<file path="config.mk">
export PLATFORM = asap7
export DESIGN_NAME = spi_master_ctrl_flat
export DESIGN_NICKNAME = d
export VERILOG_FILES = /design/src/rtl/spi_master_ctrl_if.sv /design/src/rtl/spi_master_ctrl.sv /design/src/flat_wrapper.sv
export SDC_FILE = /design/constraint.sdc
export NUM_CORES = 1
export LEC_CHECK = 0
export CELL_PAD_IN_SITES_DETAIL_PLACEMENT = 1
export CELL_PAD_IN_SITES_GLOBAL_PLACEMENT = 1
export CORE_MARGIN = 1
export CORE_UTILIZATION = 40
export CORNER = TC
export CTS_CLUSTER_SIZE = 10
export DETAILED_ROUTE_END_ITERATION = 7
export DONT_BUFFER_PORTS = 1
export PLACE_DENSITY = 0.75
export SLEW_MARGIN = 20
export SYNTH_ARGS = -nofsm -noshare
export SYNTH_HDL_FRONTEND = slang
export SYNTH_SLANG_ARGS = --single-unit
</file>
<file path="constraint.sdc">
# times in ps, capacitances in fF
create_clock -name clk -period 285 [get_ports clk]
set_input_delay 0 -clock clk [delete_from_list [all_inputs] [get_ports clk]]
set_output_delay 0 -clock clk [all_outputs]
set_load 5 [all_outputs]
</file>
<file path="src/rtl/spi_master_ctrl_if.sv">
// rtl/spi_master_ctrl_if.sv - host and SPI pin bundle for spi_master_ctrl
// lsb_first exists only when SPI_MASTER_LSB_FIRST_EN is defined.
interface spi_master_ctrl_if #(
  parameter int DATA_W = 8,
  parameter int NUM_CS = 3
);
  localparam int CS_W = (NUM_CS > 1) ? $clog2(NUM_CS) : 1;

  logic              start;
  logic [DATA_W-1:0] tx_data;
  logic [CS_W-1:0]   cs_sel;
  logic              cpol;
  logic              cpha;
  logic              miso;
`ifdef SPI_MASTER_LSB_FIRST_EN
  logic              lsb_first;
`endif
  logic              sclk;
  logic              mosi;
  logic [NUM_CS-1:0] cs_n;
  logic [DATA_W-1:0] rx_data;
  logic              busy;
  logic              done;

  modport master (
`ifdef SPI_MASTER_LSB_FIRST_EN
    input  lsb_first,
`endif
    input  start, tx_data, cs_sel, cpol, cpha, miso,
    output sclk, mosi, cs_n, rx_data, busy, done
  );

  modport slave (
`ifdef SPI_MASTER_LSB_FIRST_EN
    output lsb_first,
`endif
    output start, tx_data, cs_sel, cpol, cpha, miso,
    input  sclk, mosi, cs_n, rx_data, busy, done
  );
endinterface

</file>
<file path="src/rtl/spi_master_ctrl.sv">
// rtl/spi_master_ctrl.sv - SPI master, fixed SCLK divider, per-transfer CPOL/CPHA
// Optional LSB-first ordering is enabled by SPI_MASTER_LSB_FIRST_EN.
module spi_master_ctrl #(
  parameter int DATA_W  = 8,
  parameter int NUM_CS  = 3,
  parameter int CLK_DIV = 2
) (
  input logic               clk,
  input logic               reset,
  spi_master_ctrl_if.master bus
);
  localparam int CS_W   = (NUM_CS > 1) ? $clog2(NUM_CS) : 1;
  localparam int DIV_W  = $clog2(CLK_DIV) + 1;
  localparam int EDGE_W = $clog2(2 * DATA_W) + 1;

  typedef enum logic [1:0] {IDLE, SETUP, XFER, HOLD} state_t;

  state_t              state_q, state_d;
  logic [DIV_W-1:0]    div_q, div_d;
  logic [EDGE_W-1:0]   edge_q, edge_d;
  logic [DATA_W-1:0]   tx_q, tx_d;
  logic [DATA_W-1:0]   rx_sr_q, rx_sr_d;
  logic [DATA_W-1:0]   rx_data_q, rx_data_d;
  logic [CS_W-1:0]     sel_q, sel_d;
  logic [NUM_CS-1:0]   cs_n_q, cs_n_d;
  logic                cpol_q, cpol_d;
  logic                cpha_q, cpha_d;
  logic                sclk_q, sclk_d;
  logic                mosi_q, mosi_d;
  logic                busy_q, busy_d;
  logic                done_q, done_d;
  logic                accept;
  logic                lsb_in;
  logic                lsb_q;
  logic                period_end;
  logic                last_edge;

`ifdef SPI_MASTER_LSB_FIRST_EN
  assign lsb_in = bus.lsb_first;
  always_ff @(posedge clk) begin
    if (reset)       lsb_q <= 1'b0;
    else if (accept) lsb_q <= bus.lsb_first;
  end
`else
  assign lsb_in = 1'b0;
  assign lsb_q  = 1'b0;
`endif

  function automatic logic head(input logic [DATA_W-1:0] w, input logic lsb);
    return lsb ? w[0] : w[DATA_W-1];
  endfunction

  function automatic logic [DATA_W-1:0] drop(input logic [DATA_W-1:0] w, input logic lsb);
    return lsb ? (w >> 1) : (w << 1);
  endfunction

  // LSB-first receive shifts in from the top so rx_data keeps natural weights.
  function automatic logic [DATA_W-1:0] push(input logic [DATA_W-1:0] w, input logic b,
                                             input logic lsb);
    return lsb ? {b, w[DATA_W-1:1]} : {w[DATA_W-2:0], b};
  endfunction

  assign period_end = (div_q == DIV_W'(CLK_DIV - 1));
  assign last_edge  = (edge_q == EDGE_W'(2 * DATA_W - 1));

  always_comb begin
    state_d   = state_q;
    div_d     = div_q;
    edge_d    = edge_q;
    tx_d      = tx_q;
    rx_sr_d   = rx_sr_q;
    rx_data_d = rx_data_q;
    sel_d     = sel_q;
    cpol_d    = cpol_q;
    cpha_d    = cpha_q;
    sclk_d    = sclk_q;
    mosi_d    = mosi_q;
    done_d    = 1'b0;
    accept    = 1'b0;
    unique case (state_q)
      IDLE: begin
        sclk_d = bus.cpol;
        mosi_d = 1'b0;
        // The done cycle refuses a new start so cs_n stays high for two cycles.
        if (bus.start && !done_q && (int'(bus.cs_sel) < NUM_CS)) begin
          accept  = 1'b1;
          state_d = SETUP;
          div_d   = '0;
          edge_d  = '0;
          sel_d   = bus.cs_sel;
          cpol_d  = bus.cpol;
          cpha_d  = bus.cpha;
          rx_sr_d = '0;
          if (!bus.cpha) begin
            mosi_d = head(bus.tx_data, lsb_in);
            tx_d   = drop(bus.tx_data, lsb_in);
          end else begin
            tx_d   = bus.tx_data;
          end
        end
      end
      SETUP: begin
        div_d = div_q + DIV_W'(1);
        if (period_end) begin
          div_d   = '0;
          state_d = XFER;
        end
      end
      XFER: begin
        div_d = div_q + DIV_W'(1);
        if (period_end) begin
          div_d  = '0;
          sclk_d = ~sclk_q;
          edge_d = edge_q + EDGE_W'(1);
          if (edge_q[0] == cpha_q) begin
            rx_sr_d = push(rx_sr_q, bus.miso, lsb_q);
          end else if (!last_edge) begin
            mosi_d = head(tx_q, lsb_q);
            tx_d   = drop(tx_q, lsb_q);
          end
          if (last_edge) state_d = HOLD;
        end
      end
      HOLD: begin
        div_d = div_q + DIV_W'(1);
        if (period_end) begin
          div_d     = '0;
          state_d   = IDLE;
          done_d    = 1'b1;
          rx_data_d = rx_sr_q;
          sclk_d    = cpol_q;
          mosi_d    = 1'b0;
        end
      end
    endcase
    busy_d = (state_d != IDLE);
    cs_n_d = '1;
    if (busy_d) cs_n_d[sel_d] = 1'b0;
  end

  always_ff @(posedge clk) begin
    if (reset) begin
      state_q   <= IDLE;
      div_q     <= '0;
      edge_q    <= '0;
      tx_q      <= '0;
      rx_sr_q   <= '0;
      rx_data_q <= '0;
      sel_q     <= '0;
      cs_n_q    <= '1;
      cpol_q    <= 1'b0;
      cpha_q    <= 1'b0;
      sclk_q    <= 1'b0;
      mosi_q    <= 1'b0;
      busy_q    <= 1'b0;
      done_q    <= 1'b0;
    end else begin
      state_q   <= state_d;
      div_q     <= div_d;
      edge_q    <= edge_d;
      tx_q      <= tx_d;
      rx_sr_q   <= rx_sr_d;
      rx_data_q <= rx_data_d;
      sel_q     <= sel_d;
      cs_n_q    <= cs_n_d;
      cpol_q    <= cpol_d;
      cpha_q    <= cpha_d;
      sclk_q    <= sclk_d;
      mosi_q    <= mosi_d;
      busy_q    <= busy_d;
      done_q    <= done_d;
    end
  end

  assign bus.sclk    = sclk_q;
  assign bus.mosi    = mosi_q;
  assign bus.cs_n    = cs_n_q;
  assign bus.rx_data = rx_data_q;
  assign bus.busy    = busy_q;
  assign bus.done    = done_q;
endmodule

</file>
<file path="src/flat_wrapper.sv">
// flat-port wrapper written by rule: the top's interface ports become plain ports
module spi_master_ctrl_flat 
#(
  parameter int DATA_W  = 8,
  parameter int NUM_CS  = 3,
  parameter int CLK_DIV = 2
)
  (clk, reset, bus_start, bus_tx_data, bus_cs_sel, bus_cpol, bus_cpha, bus_miso, bus_sclk, bus_mosi, bus_cs_n, bus_rx_data, bus_busy, bus_done);
  spi_master_ctrl_if #(.DATA_W(DATA_W), .NUM_CS(NUM_CS)) bus_i ();
  input logic clk;
  input logic reset;
  input wire logic [$bits(bus_i.start)-1:0] bus_start;
  input wire logic [$bits(bus_i.tx_data)-1:0] bus_tx_data;
  input wire logic [$bits(bus_i.cs_sel)-1:0] bus_cs_sel;
  input wire logic [$bits(bus_i.cpol)-1:0] bus_cpol;
  input wire logic [$bits(bus_i.cpha)-1:0] bus_cpha;
  input wire logic [$bits(bus_i.miso)-1:0] bus_miso;
  output wire logic [$bits(bus_i.sclk)-1:0] bus_sclk;
  output wire logic [$bits(bus_i.mosi)-1:0] bus_mosi;
  output wire logic [$bits(bus_i.cs_n)-1:0] bus_cs_n;
  output wire logic [$bits(bus_i.rx_data)-1:0] bus_rx_data;
  output wire logic [$bits(bus_i.busy)-1:0] bus_busy;
  output wire logic [$bits(bus_i.done)-1:0] bus_done;
  assign bus_i.start = bus_start;
  assign bus_i.tx_data = bus_tx_data;
  assign bus_i.cs_sel = bus_cs_sel;
  assign bus_i.cpol = bus_cpol;
  assign bus_i.cpha = bus_cpha;
  assign bus_i.miso = bus_miso;
  assign bus_sclk = bus_i.sclk;
  assign bus_mosi = bus_i.mosi;
  assign bus_cs_n = bus_i.cs_n;
  assign bus_rx_data = bus_i.rx_data;
  assign bus_busy = bus_i.busy;
  assign bus_done = bus_i.done;
  spi_master_ctrl #(.DATA_W(DATA_W), .NUM_CS(NUM_CS), .CLK_DIV(CLK_DIV)) u_core (.clk(clk), .reset(reset), .bus(bus_i));
endmodule
</file>
==> results of run 1 <==
==> final cells by class <==
type	instances	area share [%]
Timing Repair Buffer	58	12.2
Inverter	34	4.13
Clock buffer	7	1.61
Clock inverter	1	0.197
Sequential cell	44	34.7
Tap cell	64	5.04
Multi-Input combinational cell	152	42.1
==> state kept, by name (all words and copies together), names as in the netlist <==
register / cells
u_core.bus.busy: 1
u_core.bus.cs_n: 3
u_core.bus.done: 1
u_core.bus.mosi: 1
u_core.bus.rx_data: 8
u_core.bus.sclk: 1
u_core.cpha_q: 1
u_core.cpol_q: 1
u_core.div_q: 2
u_core.edge_q: 5
u_core.rx_sr_q: 8
u_core.sel_q: 2
u_core.state_q: 2
u_core.tx_q: 8
==> final timing paths <==
path                            cells after the start                   from               endpoint  slack [ps]
worst min register to register                      1  u_core.bus.rx_data[2]  u_core.bus.rx_data[2]          51
worst min-delay path                                6               bus_miso      u_core.rx_sr_q[0]           2
worst max register to register                      5      u_core.state_q[1]      u_core.rx_sr_q[3]           9
worst max-delay path                                5      u_core.state_q[1]      u_core.rx_sr_q[3]           9
==> Yosys cell counts, types with 4 or more instances <==
master and count:
DFFHQNx1 44, INVx1 33, OR3x1 29, NAND2x1 17
AO21x1 14, AND3x1 12, OA211x2 12, AND2x2 11
OAI21x1 11, BUFx2 10, OAI22x1 9, AOI21x1 7
OA21x2 5, AND4x1 4, BUFx6f 4, NOR2x1 4
==> metal layers <==
metal	global-route usage, %	vias to the layer above
M7	0	-
M6	0	0
M3	13.1	103
M2	14.7	1241
M4	2.24	19
M1	-	941
M5	1.81	0
==> power by group through the flow <==
stage,sequential [mW],clock [mW],combinational (mW)
floorplan,0.203,0,0.0579
global placement,0.205,0,0.0601
detailed placement,0.205,0,0.0604
CTS,0.197,0.0934,0.0740
global route,0.197,0.0987,0.0778
finish,0.197,0.0911,0.0740
==> cell families (layout without fill, tap and decap cells) <==
family,Yosys count,in the layout,share of synthesized area (%)
XOR/XNOR,3,3,1.53
flip-flops,44,44,40.8
AO/OA/AOI/OAI,65,65,23.7
AND/OR/NAND/NOR,84,84,24.3
buffers and inverters,50,100,9.68
==> per-stage QoR <==
stage	power, mW	cell area, sq um
finish	0.362	37.0
global route	0.374	37.0
CTS	0.364	37.0
detailed placement	0.265	33.4
global placement	0.265	33.4
floorplan	0.261	31.5
==> critical path: stages (launching register included) <==
cell and delay (ps):
DFFHQNx1 87, NAND2x2 15, OR3x1 47, AO32x1 59, OR3x1 38, AOI21x1 12
==> what timing repair did <==
action / CTS / global route
endpoints found under the setup margin: 0 / 4
gates resized for setup: 0 / 1
hold buffers: 41 / 0
hold endpoints to repair: 43 / 0
==> flow_summary.json, run 1 <==
{
  "grt_pass1_wl_um": 1030,
  "n_antenna_cell": 0,
  "fin_crit_sh_pct": 96.9,
  "tns_ps": 0,
  "p_leak_nw": 32.0,
  "internal_power_mw": 0.258,
  "pwr-share-clk_pct": 25.2,
  "synth.distinct_cells": 31,
  "dr_wl_m3_um": 298,
  "m4_length_um": 43,
  "die_area_sq_um": 118,
  "multi_input_area_sq_um": 15.6,
  "pin_count": 31,
  "syn_area_sq_um": 31.5,
  "drcViolationCount": 0,
  "dr.max_layer_used": "M5",
  "stdcell_count": 360,
  "period_needed_ps": 276,
  "track_usage_pct": 6.56,
  "p_per_area_mw_per_mm2": 9770,
  "yosys_warnings": 1,
  "route.antenna.remaining_nets": 0,
  "worst_pin_slew_ps": 126,
  "pre_cts_slack_ps": 10.6,
  "die_w_um": 10.9,
  "required_ps": 324,
  "postSynthCellCount": 246,
  "start_util_pct": 41.4,
  "final_common_cell": "BUFx2",
  "drt_first_pass_iters": 4,
  "post-dp-hpwl_um": 423,
  "die_y_um": 10.9,
  "crit_path_start_kind": "register",
  "first_iter_violations": 87,
  "cts_setup_buffers": 0,
  "path_max_fanout": 8,
  "dp_cells": 311,
  "synthesis.nets": 262,
  "slew_headroom_pct": 60.6,
  "critical_path_class": "reg -> reg",
  "swShare_pct": 28.6,
  "viasPerCell": 6.40,
  "fmax_mhz": 3620,
  "rsz0062_at_grt": "no",
  "combPwrFrac_pct": 20.5,
  "ys_top_cells_by_area": "DFFHQNx1 41%, OR3x1 8.1%, NAND2x1 4.7%",
  "fin_nets": 311,
  "clock_skew_ps": 4.96,
  "wl_per_cell_um": 1.71,
  "worstSetupEndpointType": "register",
  "clkLatencyLatePin_ps": 55,
  "setup_ws_ps": 8.95,
  "num_rows": 32,
  "finalHoldViolations": 0,
  "setup_viol": 0,
  "avgSynthCellArea_sq_um": 0.128,
  "yosysTopAreaCell": "DFFHQNx1",
  "cts_tree": "built",
  "htree_levels": 2,
  "cts_inserted_buffers": 5,
  "gr-total-overflow": 0,
  "port_buffers": 0,
  "core_area_sq_um": 76.0,
  "cp_data_arrival_time_ps": 315,
  "vias": 2304,
  "drive_gt1_share_pct": 34.8,
  "grt_max_degree": 27,
  "hp-class": "in -> reg",
  "final.fill_count": 529,
  "synth_top_area_share_pct": 40.8,
  "ys_async_sr_fraction_pct": 0,
  "whs_ps": 2.07,
  "most-common-layout-cells": "46 x BUFx2, 43 x DFFHQNx1, 33 x INVx1",
  "m2_length_um": 254,
  "synth_seq_cells": 44,
  "status": "finished, final reports clean",
  "seq_area_sq_um": 12.8,
  "root_buffer": "BUFx2",
  "syn_to_final_growth_pct": 17.7,
  "grt_pass1_vias": 2258,
  "fin_util_pct": 48.7,
  "final_max_slew_viol_count": 0,
  "seq_power_share_pct": 54.4,
  "wirelength_um": 615,
  "cap_violations": 0,
  "gp_congestion": 0.522,
  "synth_ff_type": "DFFHQNx1",
  "cts.clk_slew.worst_paths_ps": 42,
  "clk_path_buf_depth": 2,
  "switchingPower_mw": 0.104,
  "ys_seq_area_share_pct": 40.8,
  "clkSinkCount": 44,
  "peakVddDrop_mv": 2.11
}
Power figures use the tool's default switching activity.
==> run 2: changes to the inputs <==
- RECOVER_POWER: unset -> 100
==> run 2 against run 1 <==
Sequential power hardly changed. Clock skew grew 0.10 ps. Final cell count did not move. Sequential share of layout area increased by 0.096 points. Hold slack about the same. Clock power about the same. Fmax grew 0.34%. Clock-buffer cell count is the same. Routed wire length is 0.49% lower. Flip-flop and latch count is the same. Design area shrank 0.28%. Largest power group unchanged.
==> flow_summary.json, run 2 (synthesized netlist as in run 1, its figures left out) <==
{
  "status": "finished, final reports clean",
  "r2r-start": "u_core.state_q[1]",
  "p_per_area_mw_per_mm2": 9770,
  "first_iter_violations": 84,
  "place_area_sq_um": 33.4,
  "path_max_fanout": 8,
  "post-dp-hpwl_um": 423,
  "num_rows": 32,
  "wirelength_um": 612,
  "grt_pass1_wl_um": 1030,
  "period_needed_ps": 275,
  "reg2regPathDepth": 5,
  "drcViolationCount": 0,
  "final_common_cell": "BUFx2",
  "gr-total-overflow": 0,
  "fin_nets": 311,
  "critical_path_class": "reg -> reg",
  "slew_headroom_pct": 61.0,
  "cts_tree": "built",
  "r2r_slack_ps": 10,
  "cts_inserted_buffers": 5,
  "pwr-share-clk_pct": 25.2,
  "pre_cts_slack_ps": 10.6,
  "seq_power_share_pct": 54.5,
  "crit_path_start_kind": "register",
  "p_leak_nw": 31.6,
  "pin_count": 31,
  "port_buffers": 0,
  "drive_gt1_share_pct": 34.8,
  "start_util_pct": 41.4,
  "switchingPower_mw": 0.103,
  "track_usage_pct": 6.56,
  "viasPerCell": 6.36,
  "worstHoldStart": "bus_miso",
  "fmax_mhz": 3630,
  "root_buffer": "BUFx2",
  "die_area_sq_um": 118,
  "final_area_sq_um": 36.9,
  "clkLatencyLatePin_ps": 54,
  "setup_viol": 0,
  "n_antenna_cell": 0,
  "use_m4_pct": 2.24,
  "setup_ws_ps": 9.89,
  "clk_path_buf_depth": 2,
  "rsz0062_at_grt": "no",
  "final_max_slew_viol_count": 0,
  "clkSinkCount": 44,
  "use_m3_pct": 13.1,
  "cts.clk_slew.worst_paths_ps": 42,
  "internal_power_mw": 0.257,
  "syn_to_final_growth_pct": 17.4,
  "tns_ps": 0,
  "worst_pin_slew_ps": 125,
  "fin_util_pct": 48.6,
  "wl_per_cell_um": 1.70,
  "vias": 2288,
  "reg2reg_to": "u_core.rx_sr_q[3]",
  "clock_skew_ps": 5.06,
  "swShare_pct": 28.6,
  "crit_path_start": "u_core.state_q[1]",
  "die_y_um": 10.9,
  "cap_violations": 0,
  "drt_first_pass_iters": 4,
  "cts_setup_buffers": 0,
  "combPwrFrac_pct": 20.2,
  "required_ps": 324,
  "top_usage_layer": "M2",
  "route.antenna.remaining_nets": 0,
  "crit_end": "u_core.rx_sr_q[3]",
  "grt_pass1_vias": 2258,
  "gp_congestion": 0.522,
  "grt_max_degree": 27,
  "most-common-layout-cells": "53 x BUFx2, 43 x DFFHQNx1, 33 x INVx1",
  "peakVddDrop_mv": 2.11,
  "use_m2_pct": 14.7,
  "core_area_sq_um": 76.0,
  "cp_data_arrival_time_ps": 314,
  "fin_crit_sh_pct": 96.5,
  "finalHoldViolations": 0,
  "hp-class": "in -> reg",
  "worstSetupEndpointType": "register",
  "die_w_um": 10.9,
  "htree_levels": 2
}
[run 2: cell types whose count changed in the layout (fill, tap and decap cells not counted)]
cell   delta
BUFx3     -7
BUFx2     +7
[run 2: metal layers]
metal	wire [um]	share of wire [%]
M7	0	0
M6	0	0
M5	18	2.9
M4	41	6.7
M3	300	49
M2	253	41
[run 2: cell type report]
cell class              count  area [sq um]
clock buffers               7         0.598
clock inverters             1        0.0729
fillers                   526          39.1
inverters                  34          1.53
multi-input cells         152          15.6
flip-flops and latches     44          12.8
well taps                  64          1.87
repair buffers             58          4.43
[run 2: metrics by stage]
stage | power, mW | cells | hold WS [ps]
after floorplan | 0.261 | 246 | 17.0
after global placement | 0.265 | 311 | -1.40
after detailed placement | 0.265 | 311 | -2.57
after CTS | 0.364 | 360 | 1.33
after global routing | 0.373 | 360 | 2.32
final | 0.361 | 360 | 2.12
[run 2: repair_timing]
item	4_1_cts	5_1_grt
hold endpoints to repair	43	0
setup endpoints to repair	0	4
hold buffers	41	0
resized for setup	0	1
[run 2: power by group through the flow]
stage	sequential, mW	clock (mW)	combinational [mW]
floorplan	0.203	0	0.0579
global placement	0.205	0	0.0601
detailed placement	0.205	0	0.0604
CTS	0.197	0.0934	0.0740
global route	0.197	0.0987	0.0768
finish	0.197	0.0910	0.0730
[run 2: how the worst min path moves through the flow]
stage	slack [ps]	end	cells past startpoint
after global placement	-1	u_core.rx_sr_q[1]	1
final	2	u_core.rx_sr_q[0]	6
after detailed placement	-3	u_core.state_q[0]	1
after CTS	1	u_core.rx_sr_q[0]	6
after floorplan	17	u_core.rx_sr_q[0]	3
after global routing	2	u_core.rx_sr_q[0]	6
[run 2: worst max-delay path, cell delays in order, from the launching register on]
cell and delay [ps]:
DFFHQNx1 87, NAND2x2 15, OR3x1 47, AO32x1 60, OR3x1 38, AOI21x1 12
